==> config.mk <==
export PLATFORM = ihp-sg13g2
export DESIGN_NAME = dnn_layer_seq_flat
export DESIGN_NICKNAME = d
export VERILOG_FILES = /design/src/rtl/dnn_layer_seq_if.sv /design/src/rtl/dnn_layer_seq.sv /design/src/flat_wrapper.sv
export SDC_FILE = /design/constraint.sdc
export NUM_CORES = 1
export LEC_CHECK = 0
export ABC_AREA = 1
export BUFFER_PORTS_ARGS = -buffer_cell sg13g2_buf_2
export CAP_MARGIN = 20
export CORE_UTILIZATION = 45
export CTS_BUF_LIST = sg13g2_buf_8 sg13g2_buf_16
export CTS_CLUSTER_DIAMETER = 150
export DETAILED_ROUTE_END_ITERATION = 10
export PLACE_DENSITY = 0.6
export REMOVE_ABC_BUFFERS = 1
export SLEW_MARGIN = 30
export SYNTH_ARGS = -nofsm -noshare
export SYNTH_HDL_FRONTEND = slang
export SYNTH_SLANG_ARGS = --single-unit
export TNS_END_PERCENT = 50
==> constraint.sdc <==
create_clock -name clk -period 4.15 [get_ports clk]
set_input_delay 0.6225 -clock clk [delete_from_list [all_inputs] [get_ports clk]]
set_output_delay 0.6225 -clock clk [all_outputs]
set_load 0.01 [all_outputs]
==> src/rtl/dnn_layer_seq_if.sv <==
// dnn_layer_seq_if: handshake and weight-programming bundle for dnn_layer_seq.
//   in_valid/in_ready/x_flat        input vector, element i at [i*XW +: XW]
//   w_wr_en/w_wr_addr/w_wr_data     weight write port, index = j*N_IN + i
//   out_valid/out_ready/out_flat    result vector, output j at [j*OW +: OW]
//   busy                            block is computing or holding a result
// modport slave is the layer itself; modport master is whoever drives it.
interface dnn_layer_seq_if #(
  parameter int N_IN  = 4,
  parameter int N_OUT = 2,
  parameter int XW    = 17,
  parameter int WW    = 5,
  parameter int OW    = 17
);
  localparam int NW  = N_IN * N_OUT;
  localparam int AWD = $clog2(NW);

  logic                    in_valid;
  logic                    in_ready;
  logic [N_IN*XW-1:0]      x_flat;
  logic                    w_wr_en;
  logic [AWD-1:0]          w_wr_addr;
  logic signed [WW-1:0]    w_wr_data;
  logic                    out_valid;
  logic                    out_ready;
  logic [N_OUT*OW-1:0]     out_flat;
  logic                    busy;

  modport master (
    output in_valid, x_flat, w_wr_en, w_wr_addr, w_wr_data, out_ready,
    input  in_ready, out_valid, out_flat, busy
  );

  modport slave (
    input  in_valid, x_flat, w_wr_en, w_wr_addr, w_wr_data, out_ready,
    output in_ready, out_valid, out_flat, busy
  );
endinterface

==> src/rtl/dnn_layer_seq.sv <==
// dnn_layer_seq: time-multiplexed fully-connected layer.
// Accepts one N_IN-element signed vector, walks the inputs one per cycle with
// one MAC lane per output, saturates each sum to OW bits and holds the result
// until the downstream handshake completes.
// Ports:
//   clk   rising-edge clock
//   rst   synchronous active-high reset (aborts any vector in flight)
//   bus   dnn_layer_seq_if.slave (input vector, weight writes, result, busy)
// Build option: DNN_RELU_EN -- when defined, negative saturated results are
// clamped to zero before being registered.

// One output lane: accumulator plus saturation of the running sum.
module dnn_mac_lane #(
  parameter int XW = 17,
  parameter int WW = 5,
  parameter int OW = 17,
  parameter int AW = 24
) (
  input  logic                 clk,
  input  logic                 rst,
  input  logic                 clr,
  input  logic                 en,
  input  logic signed [XW-1:0] x,
  input  logic signed [WW-1:0] w,
  output logic        [OW-1:0] res
);
  localparam logic signed [AW-1:0] MAXV = AW'({(OW-1){1'b1}});
  localparam logic signed [AW-1:0] MINV = ~MAXV;

  logic signed [AW-1:0]    acc;
  logic signed [AW-1:0]    sum;
  logic signed [XW+WW-1:0] prod;
  logic signed [OW-1:0]    sat;

  assign prod = x * w;
  // sum includes the current product so the last MAC cycle can register it
  assign sum  = acc + AW'(prod);

  always_comb begin
    sat = sum[OW-1:0];
    if (sum > MAXV)      sat = MAXV[OW-1:0];
    else if (sum < MINV) sat = MINV[OW-1:0];
  end

`ifdef DNN_RELU_EN
  assign res = sat[OW-1] ? '0 : sat;
`else
  assign res = sat;
`endif

  always_ff @(posedge clk) begin
    if (rst || clr) acc <= '0;
    else if (en)    acc <= sum;
  end
endmodule

module dnn_layer_seq #(
  parameter int N_IN  = 4,
  parameter int N_OUT = 2,
  parameter int XW    = 17,
  parameter int WW    = 5,
  parameter int OW    = 17
) (
  input logic           clk,
  input logic           rst,
  dnn_layer_seq_if.slave bus
);
  localparam int NW = N_IN * N_OUT;
  localparam int AW = XW + WW + $clog2(N_IN);
  localparam int IW = $clog2(N_IN);

  typedef enum logic [1:0] {IDLE, MAC, HOLD} state_t;

  state_t                    state;
  logic [IW-1:0]             idx;
  logic [N_IN*XW-1:0]        x_reg;
  logic signed [WW-1:0]      w_mem [NW];
  logic [N_OUT-1:0][OW-1:0]  res;
  logic signed [XW-1:0]      x_cur;
  logic                      accept;
  logic                      last;
  logic                      mac_en;

  assign bus.in_ready = (state == IDLE) && !rst;
  assign bus.busy     = (state != IDLE);

  assign accept = bus.in_valid && bus.in_ready;
  assign mac_en = (state == MAC);
  assign last   = mac_en && (idx == IW'(N_IN - 1));
  assign x_cur  = x_reg[idx*XW +: XW];

  for (genvar j = 0; j < N_OUT; j++) begin : g_lane
    dnn_mac_lane #(.XW(XW), .WW(WW), .OW(OW), .AW(AW)) u_lane (
      .clk (clk),
      .rst (rst),
      .clr (accept),
      .en  (mac_en),
      .x   (x_cur),
      .w   (w_mem[j*N_IN + int'(idx)]),
      .res (res[j])
    );
  end

  // Weights only change while idle; a write coinciding with acceptance lands
  // before the first MAC cycle reads it.
  always_ff @(posedge clk) begin
    if (rst) begin
      for (int i = 0; i < NW; i++) w_mem[i] <= '0;
    end else if (bus.w_wr_en && state == IDLE && 32'(bus.w_wr_addr) < NW) begin
      w_mem[bus.w_wr_addr] <= bus.w_wr_data;
    end
  end

  always_ff @(posedge clk) begin
    if (rst) begin
      state         <= IDLE;
      idx           <= '0;
      x_reg         <= '0;
      bus.out_valid <= 1'b0;
      bus.out_flat  <= '0;
    end else begin
      case (state)
        IDLE: if (accept) begin
          x_reg <= bus.x_flat;
          idx   <= '0;
          state <= MAC;
        end
        MAC: begin
          idx <= idx + 1'b1;
          if (last) begin
            idx           <= '0;
            bus.out_flat  <= res;
            bus.out_valid <= 1'b1;
            state         <= HOLD;
          end
        end
        HOLD: if (bus.out_ready) begin
          bus.out_valid <= 1'b0;
          state         <= IDLE;
        end
        default: state <= IDLE;
      endcase
    end
  end
endmodule

==> src/flat_wrapper.sv <==
// flat-port wrapper written by rule: the top's interface ports become plain ports
module dnn_layer_seq_flat 
#(
  parameter int N_IN  = 4,
  parameter int N_OUT = 2,
  parameter int XW    = 17,
  parameter int WW    = 5,
  parameter int OW    = 17
)
  (clk, rst, bus_in_valid, bus_x_flat, bus_w_wr_en, bus_w_wr_addr, bus_w_wr_data, bus_out_ready, bus_in_ready, bus_out_valid, bus_out_flat, bus_busy);
  dnn_layer_seq_if #(.N_IN(N_IN), .N_OUT(N_OUT), .XW(XW), .WW(WW), .OW(OW)) bus_i ();
  input logic clk;
  input logic rst;
  input wire logic [$bits(bus_i.in_valid)-1:0] bus_in_valid;
  input wire logic [$bits(bus_i.x_flat)-1:0] bus_x_flat;
  input wire logic [$bits(bus_i.w_wr_en)-1:0] bus_w_wr_en;
  input wire logic [$bits(bus_i.w_wr_addr)-1:0] bus_w_wr_addr;
  input wire logic [$bits(bus_i.w_wr_data)-1:0] bus_w_wr_data;
  input wire logic [$bits(bus_i.out_ready)-1:0] bus_out_ready;
  output wire logic [$bits(bus_i.in_ready)-1:0] bus_in_ready;
  output wire logic [$bits(bus_i.out_valid)-1:0] bus_out_valid;
  output wire logic [$bits(bus_i.out_flat)-1:0] bus_out_flat;
  output wire logic [$bits(bus_i.busy)-1:0] bus_busy;
  assign bus_i.in_valid = bus_in_valid;
  assign bus_i.x_flat = bus_x_flat;
  assign bus_i.w_wr_en = bus_w_wr_en;
  assign bus_i.w_wr_addr = bus_w_wr_addr;
  assign bus_i.w_wr_data = bus_w_wr_data;
  assign bus_i.out_ready = bus_out_ready;
  assign bus_in_ready = bus_i.in_ready;
  assign bus_out_valid = bus_i.out_valid;
  assign bus_out_flat = bus_i.out_flat;
  assign bus_busy = bus_i.busy;
  dnn_layer_seq #(.N_IN(N_IN), .N_OUT(N_OUT), .XW(XW), .WW(WW), .OW(OW)) u_core (.clk(clk), .rst(rst), .bus(bus_i));
endmodule
**Word-level counts from Yosys, hierarchy flattened**

Memory sizes are Yosys's and may differ from the RTL's. A register that Yosys moved wholly into a read port is not among the register bits.
Index checks and enable logic that the tools add are counted.

- Flip-flop bits (word level): 155
- Memory bits (writable): 40
- Input port bits: 81
- Output and inout port bits: 37
- Memories kept: 1

Memory list:

| name | depth | width | read ports | clocked after memory_dff | wr ports | RTL line | text |
|---|---|---|---|---|---|---|---|
| u_core.w_mem | 8 | 5 | 2 | 1 | 8 | dnn_layer_seq.sv:77 | `logic signed [WW-1:0] w_mem [NW];` |

- $add $sub $neg: 4
- Multiply operators: 3
- $lt $le $gt $ge: 4
- Equal/unequal tests: 6
- Shift-type cells: 1
- Muxes and demuxes: 24
- Reduce and logical (&&, ||, !) cells: 16

Operators with widths:

| cell | number |
|---|---|
| $mux W17 | 4 |
| $shiftx A68 B8 Y17 | 1 |
| $add A24 B22 Y24 | 2 |
| $gt A24 B17 Y1 const B | 2 |
| $lt A24 B17 Y1 const B | 2 |
| $mul A17 B5 Y22 | 2 |
| $mux W2 | 5 |
| $mux W3 | 3 |
| $mux W1 | 8 |
| $mul A2 B5 Y7 const B | 1 |
| $pmux W2 S3 | 1 |
| $reduce_and A2 Y1 | 3 |
| $reduce_and A3 Y1 | 2 |
| $reduce_bool A2 Y1 | 3 |
| $mux W5 | 1 |
| $reduce_or A5 Y1 | 1 |
| $eq A2 B2 Y1 const B | 2 |
| $logic_and A1 B1 Y1 | 4 |
| $ne A2 B2 Y1 const B | 2 |
| $pmux W2 S2 | 1 |
| $add A3 B2 Y3 const A | 1 |
| $add A2 B1 Y2 const B | 1 |
| $eq A2 B1 Y1 const B | 1 |
| $logic_not A2 Y1 | 1 |
| other kinds (4) | 4 |

**Longest topological paths before layout**

Gate-level depths: netlist of run 1.

- Word-level depth: 7
- Depth in mapped cells: 52
- Gate-level depth less buffers: 47

**Hierarchy**

A second synthesis of run 1 with hierarchy kept.

- Cell total of the unflattened synthesis: 2598
- Area total of the unflattened synthesis: 31989.5 µm²

By module, submodules not included:

| module | times used | cells an instance | area each (µm²) | sequential area each (µm²) |
|---|---|---|---|---|
| dnn_mac_lane | 2 | 894 | 9472.5 | 1175.7 |
| dnn_layer_seq | 1 | 810 | 13044.5 | 7299.3 |

**Least setup slack after synthesis of run 1**

OpenSTA, ideal clock, no wires.

- Kind: reg-to-reg
- Start: reg u_core.idx[0]
- End: reg, netlist name u_core.bus.out_flat[10]
- Library setup time: 123 ps
- Arrival time: 3509 ps
- Setup slack: 517 ps
- Stages on the path, launching flop included: 44
- Path through: dfrbpq_1 > buf_16 > inv_8 > buf_16 > nand2_1 > nand2_2 > nand2_2 > nand3_1 > buf_8 > nand2_1 > xnor2_1 > xnor2_1 > xor2_1 > xnor2_1 > xnor2_1 > xnor2_1 > xor2_1 > xor2_1 > (+8 left out) > nand2_2 > nand2_2 > nand2_2 > nand3_1 > nand2_2 > nand3_1 > nand2_2 > nand3_1 > buf_4 > nand2_2 > nand2_2 > o21ai_1 > xor2_1 > inv_2 > a21oi_2 > buf_8 > buf_16 > a21oi_2

- Longest elaborated chain between the ends: 7

RTL lines:

| item | RTL line | text |
|---|---|---|
| from (decl) | dnn_layer_seq.sv:75 | `logic [IW-1:0] idx;` |
| from (signal assigned) | dnn_layer_seq.sv:129 | `idx <= idx + 1'b1;` |
| $mul A2 B5 Y7 | dnn_layer_seq.sv:90 | `assign x_cur = x_reg[idx*XW +: XW];` |
| $shiftx A68 B8 Y17 | dnn_layer_seq.sv:90 |  |
| $mul A17 B5 Y22 | dnn_layer_seq.sv:35 | `assign prod = x * w;` |
| $add A24 B22 Y24 | dnn_layer_seq.sv:37 | `assign sum = acc + AW'(prod);` |
| $lt A24 B17 Y1 | dnn_layer_seq.sv:42 | `else if (sum < MINV) sat = MINV[OW-1:0];` |
| $mux W17 | dnn_layer_seq.sv:42 |  |
| $mux W17 | dnn_layer_seq.sv:41 | `if (sum > MAXV) sat = MAXV[OW-1:0];` |

Parallel ways exist; a longest one is shown, timed or not.
A chain may end at the register's enable or synchronous reset.

**Worst setup path in the final report of run 1**

- Start: reg u_core.idx[0]
- End: reg u_core.g_lane[0].u_lane.acc[21]

- Longest elaborated chain between the ends: 4

RTL lines:

| item | RTL line | text |
|---|---|---|
| $mul A2 B5 Y7 | dnn_layer_seq.sv:90 |  |
| $shiftx A68 B8 Y17 | dnn_layer_seq.sv:90 |  |
| $mul A17 B5 Y22 | dnn_layer_seq.sv:35 |  |
| $add A24 B22 Y24 | dnn_layer_seq.sv:37 |  |
| to (signal assigned) | dnn_layer_seq.sv:53 | `else if (en) acc <= sum;` |
| to (decl) | dnn_layer_seq.sv:30 | `logic signed [AW-1:0] acc;` |

No other way between the ends.

==> run summary, run 1 <==
TritonCTS Buffers: 49
Residual DRC count: 0
Mapped Cells: 2,519
First-pass GRT wire length: 99,170 um
Setup ws final: -0.02863 ns
Critical path class: reg2reg
Post-route cell area: 0.03737 mm^2
Total die area: 0.09060 mm^2
Core ar.: 0.07024 mm^2
Worst-Skew Late Latency: 0.40 ns
Critical Path Slowest Stage Cell: dfrbpq_2
Worst hold stages: 2
DRT Pass-1 Iters: 5
PortBufs: 117
Starting density of the core: 45.33%
GRT Total Usage: 9.070%
Area Overhead vs Synth: 17.36%
Worst hold-check path type: reg2reg
CTS tree: built
Largest net degree at the start of global routing: 17
Routed wl Metal4: 1448 um
HPWL Detailed: 51,420 um
Yosys reg bits: 197
Seq/Total Area, Yosys: 30.31%
Least-Margin Pin Slew: 0.4708 ns
Fmax: 239.3 MHz
Final ANT Viol Nets: 0
Pwr/cell area: 164.9 mW/mm^2
Max reg flops: 68
Final hold vios: 0
Drt total wl: 63,230 um
Vias in the first global route: 16,185
Clk buf depth: 3
Vias/cell: 5.263
Delay of the slowest critical-path stage: 0.22 ns
Top FF cell, synth: dfrbpq_1
1st-iter DRT viols: 586
FF+latch area: 0.009654 mm^2
CTS root buf: buf_8
Status: complete, but fails checks
Final period utilization: 100.7%
Failing checks: max-fanout violations, negative setup slack
Multi-input gate area: 0.01927 mm^2
Clk slew on worst S/H paths: 0.03 ns
Routed WL per cell: 20.50 um
Initial antenna violation count: 0
R2r worst-path depth: 48
Antenna cell count: 0
Maxcap violations: 0
Nets: 3,162
Worst-path maximum fanout: 6
Setup crit start kind: flop
Leakage: 2216 nW
CP most frequent cell: nand2_2
Setup Skew: 0.02189 ns
Dpl cell area: 0.03428 mm^2
Num ports: 118
Synth unique cells: 34
CTS H-tree depth: 5
Via count: 16,230
Slew HR: 81.22%
Unrepaired setup endpoints after global routing: true
Final setup vio count: 1
Metal3 WL: 28,340 um
Hold WS: 0.2882 ns
Wire length on Metal2: 33,430 um
Syn Area/Cell: 12.64 um^2
Arrival @ worst endpoint: 4.45 ns
CTS Hold Bufs: 0
Fillers: 4,271
Tmin final: 4.179 ns
VDD IR max: 0.004476 V
Crit path capture type: flop
Final core occ: 53.21%
Slew Limit Fails: 0
Clk sinks: 197
Ratio of cells with drive above 1 in the final layout: 16.05%
Tapcells: 0
Global route overflow: 0
GP Congestion: 0.5287
Std-Cell Rows: 70
Max-fanout violation count: 1
Die Height: 301 um
Mapped cell area: 0.03184 mm^2
Setup TNS: -0.02863 ns
Die W: 301 um
Critical path required time: 4.42 ns
Synth Warn #: 1
[timing repair]
action                                  CTS  global route
endpoints found under the setup margin   29            38
pin swaps                                 5            84
setup buffers                             8           111
gates resized for setup                  11           102
[metal layers]
layer,track usage (%),vias to the layer above,part of all wire [%]
Metal1,-,9018,-
Metal2,21.32,7001,53
Metal3,15.42,209,45
Metal4,0.04240,2,2.3
Metal5,0,-,0.022
[final timing paths]
check | startpoint | to | slack, ns
min reg2reg | u_core.w_mem[4][2] | u_core.w_mem[4][2] | 0.29
max reg2reg | u_core.idx[0] | u_core.g_lane[0].u_lane.acc[21] | -0.03
max | u_core.idx[0] | u_core.g_lane[0].u_lane.acc[21] | -0.03
min | u_core.w_mem[4][2] | u_core.w_mem[4][2] | 0.29
[cell usage after synthesis, types with 24 or more instances]
cell type | instances | area [um^2]
nor2_2 | 25 | 272.2
dfrbpq_1 | 197 | 9651
nand2b_1 | 50 | 453.6
and2_1 | 27 | 244.9
inv_1 | 227 | 1236
xor2_1 | 163 | 2366
nand3_1 | 83 | 753.0
buf_1 | 63 | 457.2
a21oi_2 | 24 | 348.4
nor2b_1 | 81 | 734.8
nor2_1 | 219 | 1589
nand2_2 | 118 | 1285
a21oi_1 | 170 | 1542
a21o_1 | 43 | 546.1
xnor2_1 | 179 | 2598
o21ai_1 | 258 | 2341
nand2_1 | 471 | 3418
[report_power, final]
group	switching [W]	internal, W
Sequential	0.0000516	0.00271
Clock	0.000617	0.00115
Combinational	0.000919	0.000706
[area by class of cell]
cell class / count / share of cell area [%]
repair buffers: 430 / 10.69
tie cells: 197 / 3.826
clock buffers: 49 / 4.025
clock inverters: 5 / 0.07283
multi-input cells: 1956 / 51.57
inverters: 250 / 3.976
flip-flops and latches: 197 / 25.84
[metrics by stage]
stage	std cells	power, W	setup WS (ns)
3_5_place_dp	2912	0.004262	-0.1613
5_1_grt	3084	0.006473	-0.3512
3_3_place_gp	2912	0.004232	-0.03735
6_report	3084	0.006161	-0.02863
4_1_cts	2974	0.006057	0.0005005
2_1_floorplan	2600	0.003889	-0.5797
[placed cells by master, fill, tap and decap left out, types with 18 or more instances in the layout]
master    Yosys  routed
a21o_1       43      43
a21oi_1     170     165
a21oi_2      24      29
and2_1       27      27
buf_1        63     246
buf_16       10      18
buf_2        10     146
buf_8        20      63
dfrbpq_1    197     195
inv_1       227     229
inv_2        16      19
nand2_1     471     448
nand2_2     118     141
nand2b_1     50      49
nand3_1      83      83
nor2_1      219     205
nor2_2       25      39
nor2b_1      81      73
o21ai_1     258     258
tiehi         1     197
xnor2_1     179     179
xor2_1      163     163
[worst max-delay path: cells and delay by family (launching register included)]
| kind | cells | cell delay (ns) |
|---|---|---|
| simple gates | 29 | 2.12 |
| buf+inv | 13 | 1.02 |
| xor+xnor | 4 | 0.49 |
| flops | 1 | 0.22 |
| compound gates | 2 | 0.22 |
[kinds of logic (layout without fill, tap and decap cells)]
| group | Yosys count | after routing | share of synthesized area [%] |
|---|---|---|---|
| other | 1 | 197 | 0.02279 |
| XOR/XNOR | 342 | 342 | 15.59 |
| AND/OR/NAND/NOR | 1102 | 1102 | 28.52 |
| AO/OA/AOI/OAI | 512 | 512 | 15.73 |
| buffers and inverters | 365 | 734 | 9.824 |
| flip-flops | 197 | 197 | 30.31 |
(Power assumes the default switching activity.)
==> run 2, diff against run 1 <==
--- a/config.mk
+++ b/config.mk
@@ -8,6 +8,7 @@
 export ABC_AREA = 1
 export BUFFER_PORTS_ARGS = -buffer_cell sg13g2_buf_2
 export CAP_MARGIN = 20
+export CORE_ASPECT_RATIO = 1.2
 export CORE_UTILIZATION = 45
 export CTS_BUF_LIST = sg13g2_buf_8 sg13g2_buf_16
 export CTS_CLUSTER_DIAMETER = 150
==> run 2 against run 1 <==
Against the previous run: the run ends with max-fanout violations unresolved; non-clock buffer count down 42; sequential power hardly changed; global-route usage increased by 0.068 points; sequential share of layout area fell by 0.069 points; setup slack better by 0.072 ns; via count is 0.46% higher; critical path type unchanged; largest cell class unchanged; largest power group unchanged.
==> run summary, run 2 (same netlist as run 1, synthesis figures left out) <==
Status: complete, but fails checks (unchanged)
Failing checks: max-fanout violations (was max-fanout violations, negative setup slack)
Final core occ: 53.81% (was 53.21%)
Least-Margin Pin Slew: 0.4664 ns (was 0.4708 ns)
Internal power: 0.005082 W (was 0.004571 W)
Ratio of cells with drive above 1 in the final layout: 15.22% (was 16.05%)
Residual DRC count: 0 (unchanged)
Max-fanout violation count: 1 (unchanged)
Combinational share of power: 22.8% (was 26.4%)
Die W: 277.8 um (was 301 um)
Tmin final: 4.107 ns (was 4.179 ns)
Fmax: 243.5 MHz (was 239.3 MHz)
PortBufs: 117 (unchanged)
CP most frequent cell: nand2_2 (unchanged)
Clk pwr share: 36.1% (was 28.7%)
CTS tree: built (unchanged)
Largest net degree at the start of global routing: 17 (unchanged)
Hold WS: 0.2873 ns (was 0.2882 ns)
Drt total wl: 63,850 um (was 63,230 um)
Tapcells: 0 (unchanged)
Worst-path maximum fanout: 8 (was 6)
Pwr/cell area: 180.2 mW/mm^2 (was 164.9 mW/mm^2)
Nets: 3,120 (was 3,162)
Slew Limit Fails: 0 (unchanged)
Initial antenna violation count: 0 (unchanged)
Critical path required time: 4.34 ns (was 4.42 ns)
Critical path class: reg2reg (unchanged)
HPWL Detailed: 51,770 um (was 51,420 um)
Wire length on Metal2: 34,210 um (was 33,430 um)
Commonest non-fill, non-tap cell in the layout: nand2_1 (unchanged)
Post-Layout Cell Count: 3,042 (was 3,084)
Die Height: 326.4 um (was 301 um)
Clk slew on worst S/H paths: 0.02 ns (was 0.03 ns)
Final ANT Viol Nets: 0 (unchanged)
Num ports: 118 (unchanged)
Total die area: 0.09068 mm^2 (was 0.09060 mm^2)
Worst hold-check path type: reg2reg (unchanged)
Sequential share of power: 41.1% (was 44.9%)
Metal3 WL: 27,920 um (was 28,340 um)
Leakage: 2179 nW (was 2216 nW)
Delay of the slowest critical-path stage: 0.18 ns (was 0.22 ns)
GP Congestion: 0.5172 (was 0.5287)
Arrival @ worst endpoint: 4.30 ns (was 4.45 ns)
Core ar.: 0.06964 mm^2 (was 0.07024 mm^2)
CTS H-tree depth: 5 (unchanged)
CTS Hold Bufs: 0 (unchanged)
Max reg flops: 68 (unchanged)
TritonCTS Buffers: 49 (unchanged)
Final period utilization: 98.96% (was 100.7%)
Sw Ratio: 24.72% (was 25.77%)
Worst-Skew Late Latency: 0.32 ns (was 0.40 ns)
Commonest cells after routing, fill and taps aside: nand2_1 (454), o21ai_1 (258), inv_1 (229), buf_1 (215), nor2_1 (212) (was nand2_1 (448), o21ai_1 (258), buf_1 (246), inv_1 (229), nor2_1 (205))
Sw power: 0.001670 W (was 0.001588 W)
Final hold vios: 0 (unchanged)
Power Total: 0.006753 W (was 0.006161 W)
Slew HR: 81.40% (was 81.22%)
Routed WL per cell: 20.99 um (was 20.50 um)
Unrepaired setup endpoints after global routing: true (unchanged)
Crit path capture type: flop (unchanged)
Vias in the first global route: 15,910 (was 16,185)
Maxcap violations: 0 (unchanged)
CTS root buf: buf_16 (was buf_8)
Routed wl Metal4: 1722 um (was 1448 um)
Via count: 16,304 (was 16,230)
GRT Total Usage: 9.138% (was 9.070%)
Clk sinks: 197 (unchanged)
Starting density of the core: 45.72% (was 45.33%)
Inst Count DP: 2,886 (was 2,912)
Std-Cell Rows: 76 (was 70)
DRT Pass-1 Iters: 5 (unchanged)
Area Overhead vs Synth: 17.68% (was 17.36%)
VDD IR max: 0.005175 V (was 0.004476 V)
Setup crit start kind: flop (unchanged)
Antenna cell count: 0 (unchanged)
Global route overflow: 0 (unchanged)
Critical Path Slowest Stage Cell: dfrbpq_1 (was dfrbpq_2)
Setup Skew: 0.03200 ns (was 0.02189 ns)
First-pass GRT wire length: 99,280 um (was 99,170 um)
Vias/cell: 5.360 (was 5.263)
1st-iter DRT viols: 681 (was 586)
Clk buf depth: 3 (unchanged)
Final setup vio count: 0 (was 1)
run 2: area by class of cell:
cell class | instances | area (um^2)
multi-input combinational | 1956 | 19190
clock inverter | 5 | 27.22
tie | 197 | 1430
inverter | 250 | 1493
sequential | 197 | 9654
clock buffer | 49 | 2223
timing repair buffer | 388 | 3453
fill | 4190 | 32170
run 2: power groups by stage:
stage          Sequential (W)  Clock [W]  Combinational [W]
2_1_floorplan         0.00278          0            0.00111
3_3_place_gp          0.00279          0            0.00142
3_5_place_dp          0.00280          0            0.00144
4_1_cts               0.00278    0.00247            0.00146
5_1_grt               0.00279    0.00257            0.00171
6_report              0.00278    0.00244            0.00154
run 2: worst paths after layout:
kind	from	end	slack, ns	depth (start not counted)
worst min register to register	u_core.x_reg[29]	u_core.x_reg[29]	0.29	2
worst max-delay path	u_core.idx[1]	u_core.bus.out_flat[4]	0.04	51
worst min-delay path	u_core.x_reg[29]	u_core.x_reg[29]	0.29	2
worst max register to register	u_core.idx[1]	u_core.bus.out_flat[4]	0.04	51
run 2: per-layer routing:
layer	part of all wire, %	vias to the layer above	GRT usage, %
Metal1	-	8940	-
Metal2	54	7066	22.20
Metal3	44	298	14.87
Metal4	2.7	0	0.1362
Metal5	0	-	0
run 2: through the flow:
step,instance area (um^2),setup WS [ns],setup TNS (ns)
after floorplan,31620,-0.5797,-24.04
after global routing,37470,-0.3334,-9.542
after global placement,34090,0.04751,0
after detailed placement,34090,-0.06077,-0.4839
final,37470,0.04318,0
after CTS,36470,0.002805,0
run 2: critical path, delay by kind of cell (launching register included):
| kind | cells | cell delay, ns |
|---|---|---|
| compound gates | 3 | 0.28 |
| xor+xnor | 1 | 0.11 |
| buf+inv | 10 | 0.91 |
| flops | 1 | 0.18 |
| simple gates | 37 | 2.51 |
run 2: what timing repair did:
| action | in CTS | in global routing |
|---|---|---|
| hold endpoints to repair | 0 | 0 |
| gates cloned | 0 | 0 |
| pin swaps | 6 | 79 |
| setup buffers | 12 | 90 |
| resized for setup | 8 | 71 |
| endpoints found under the setup margin | 21 | 38 |
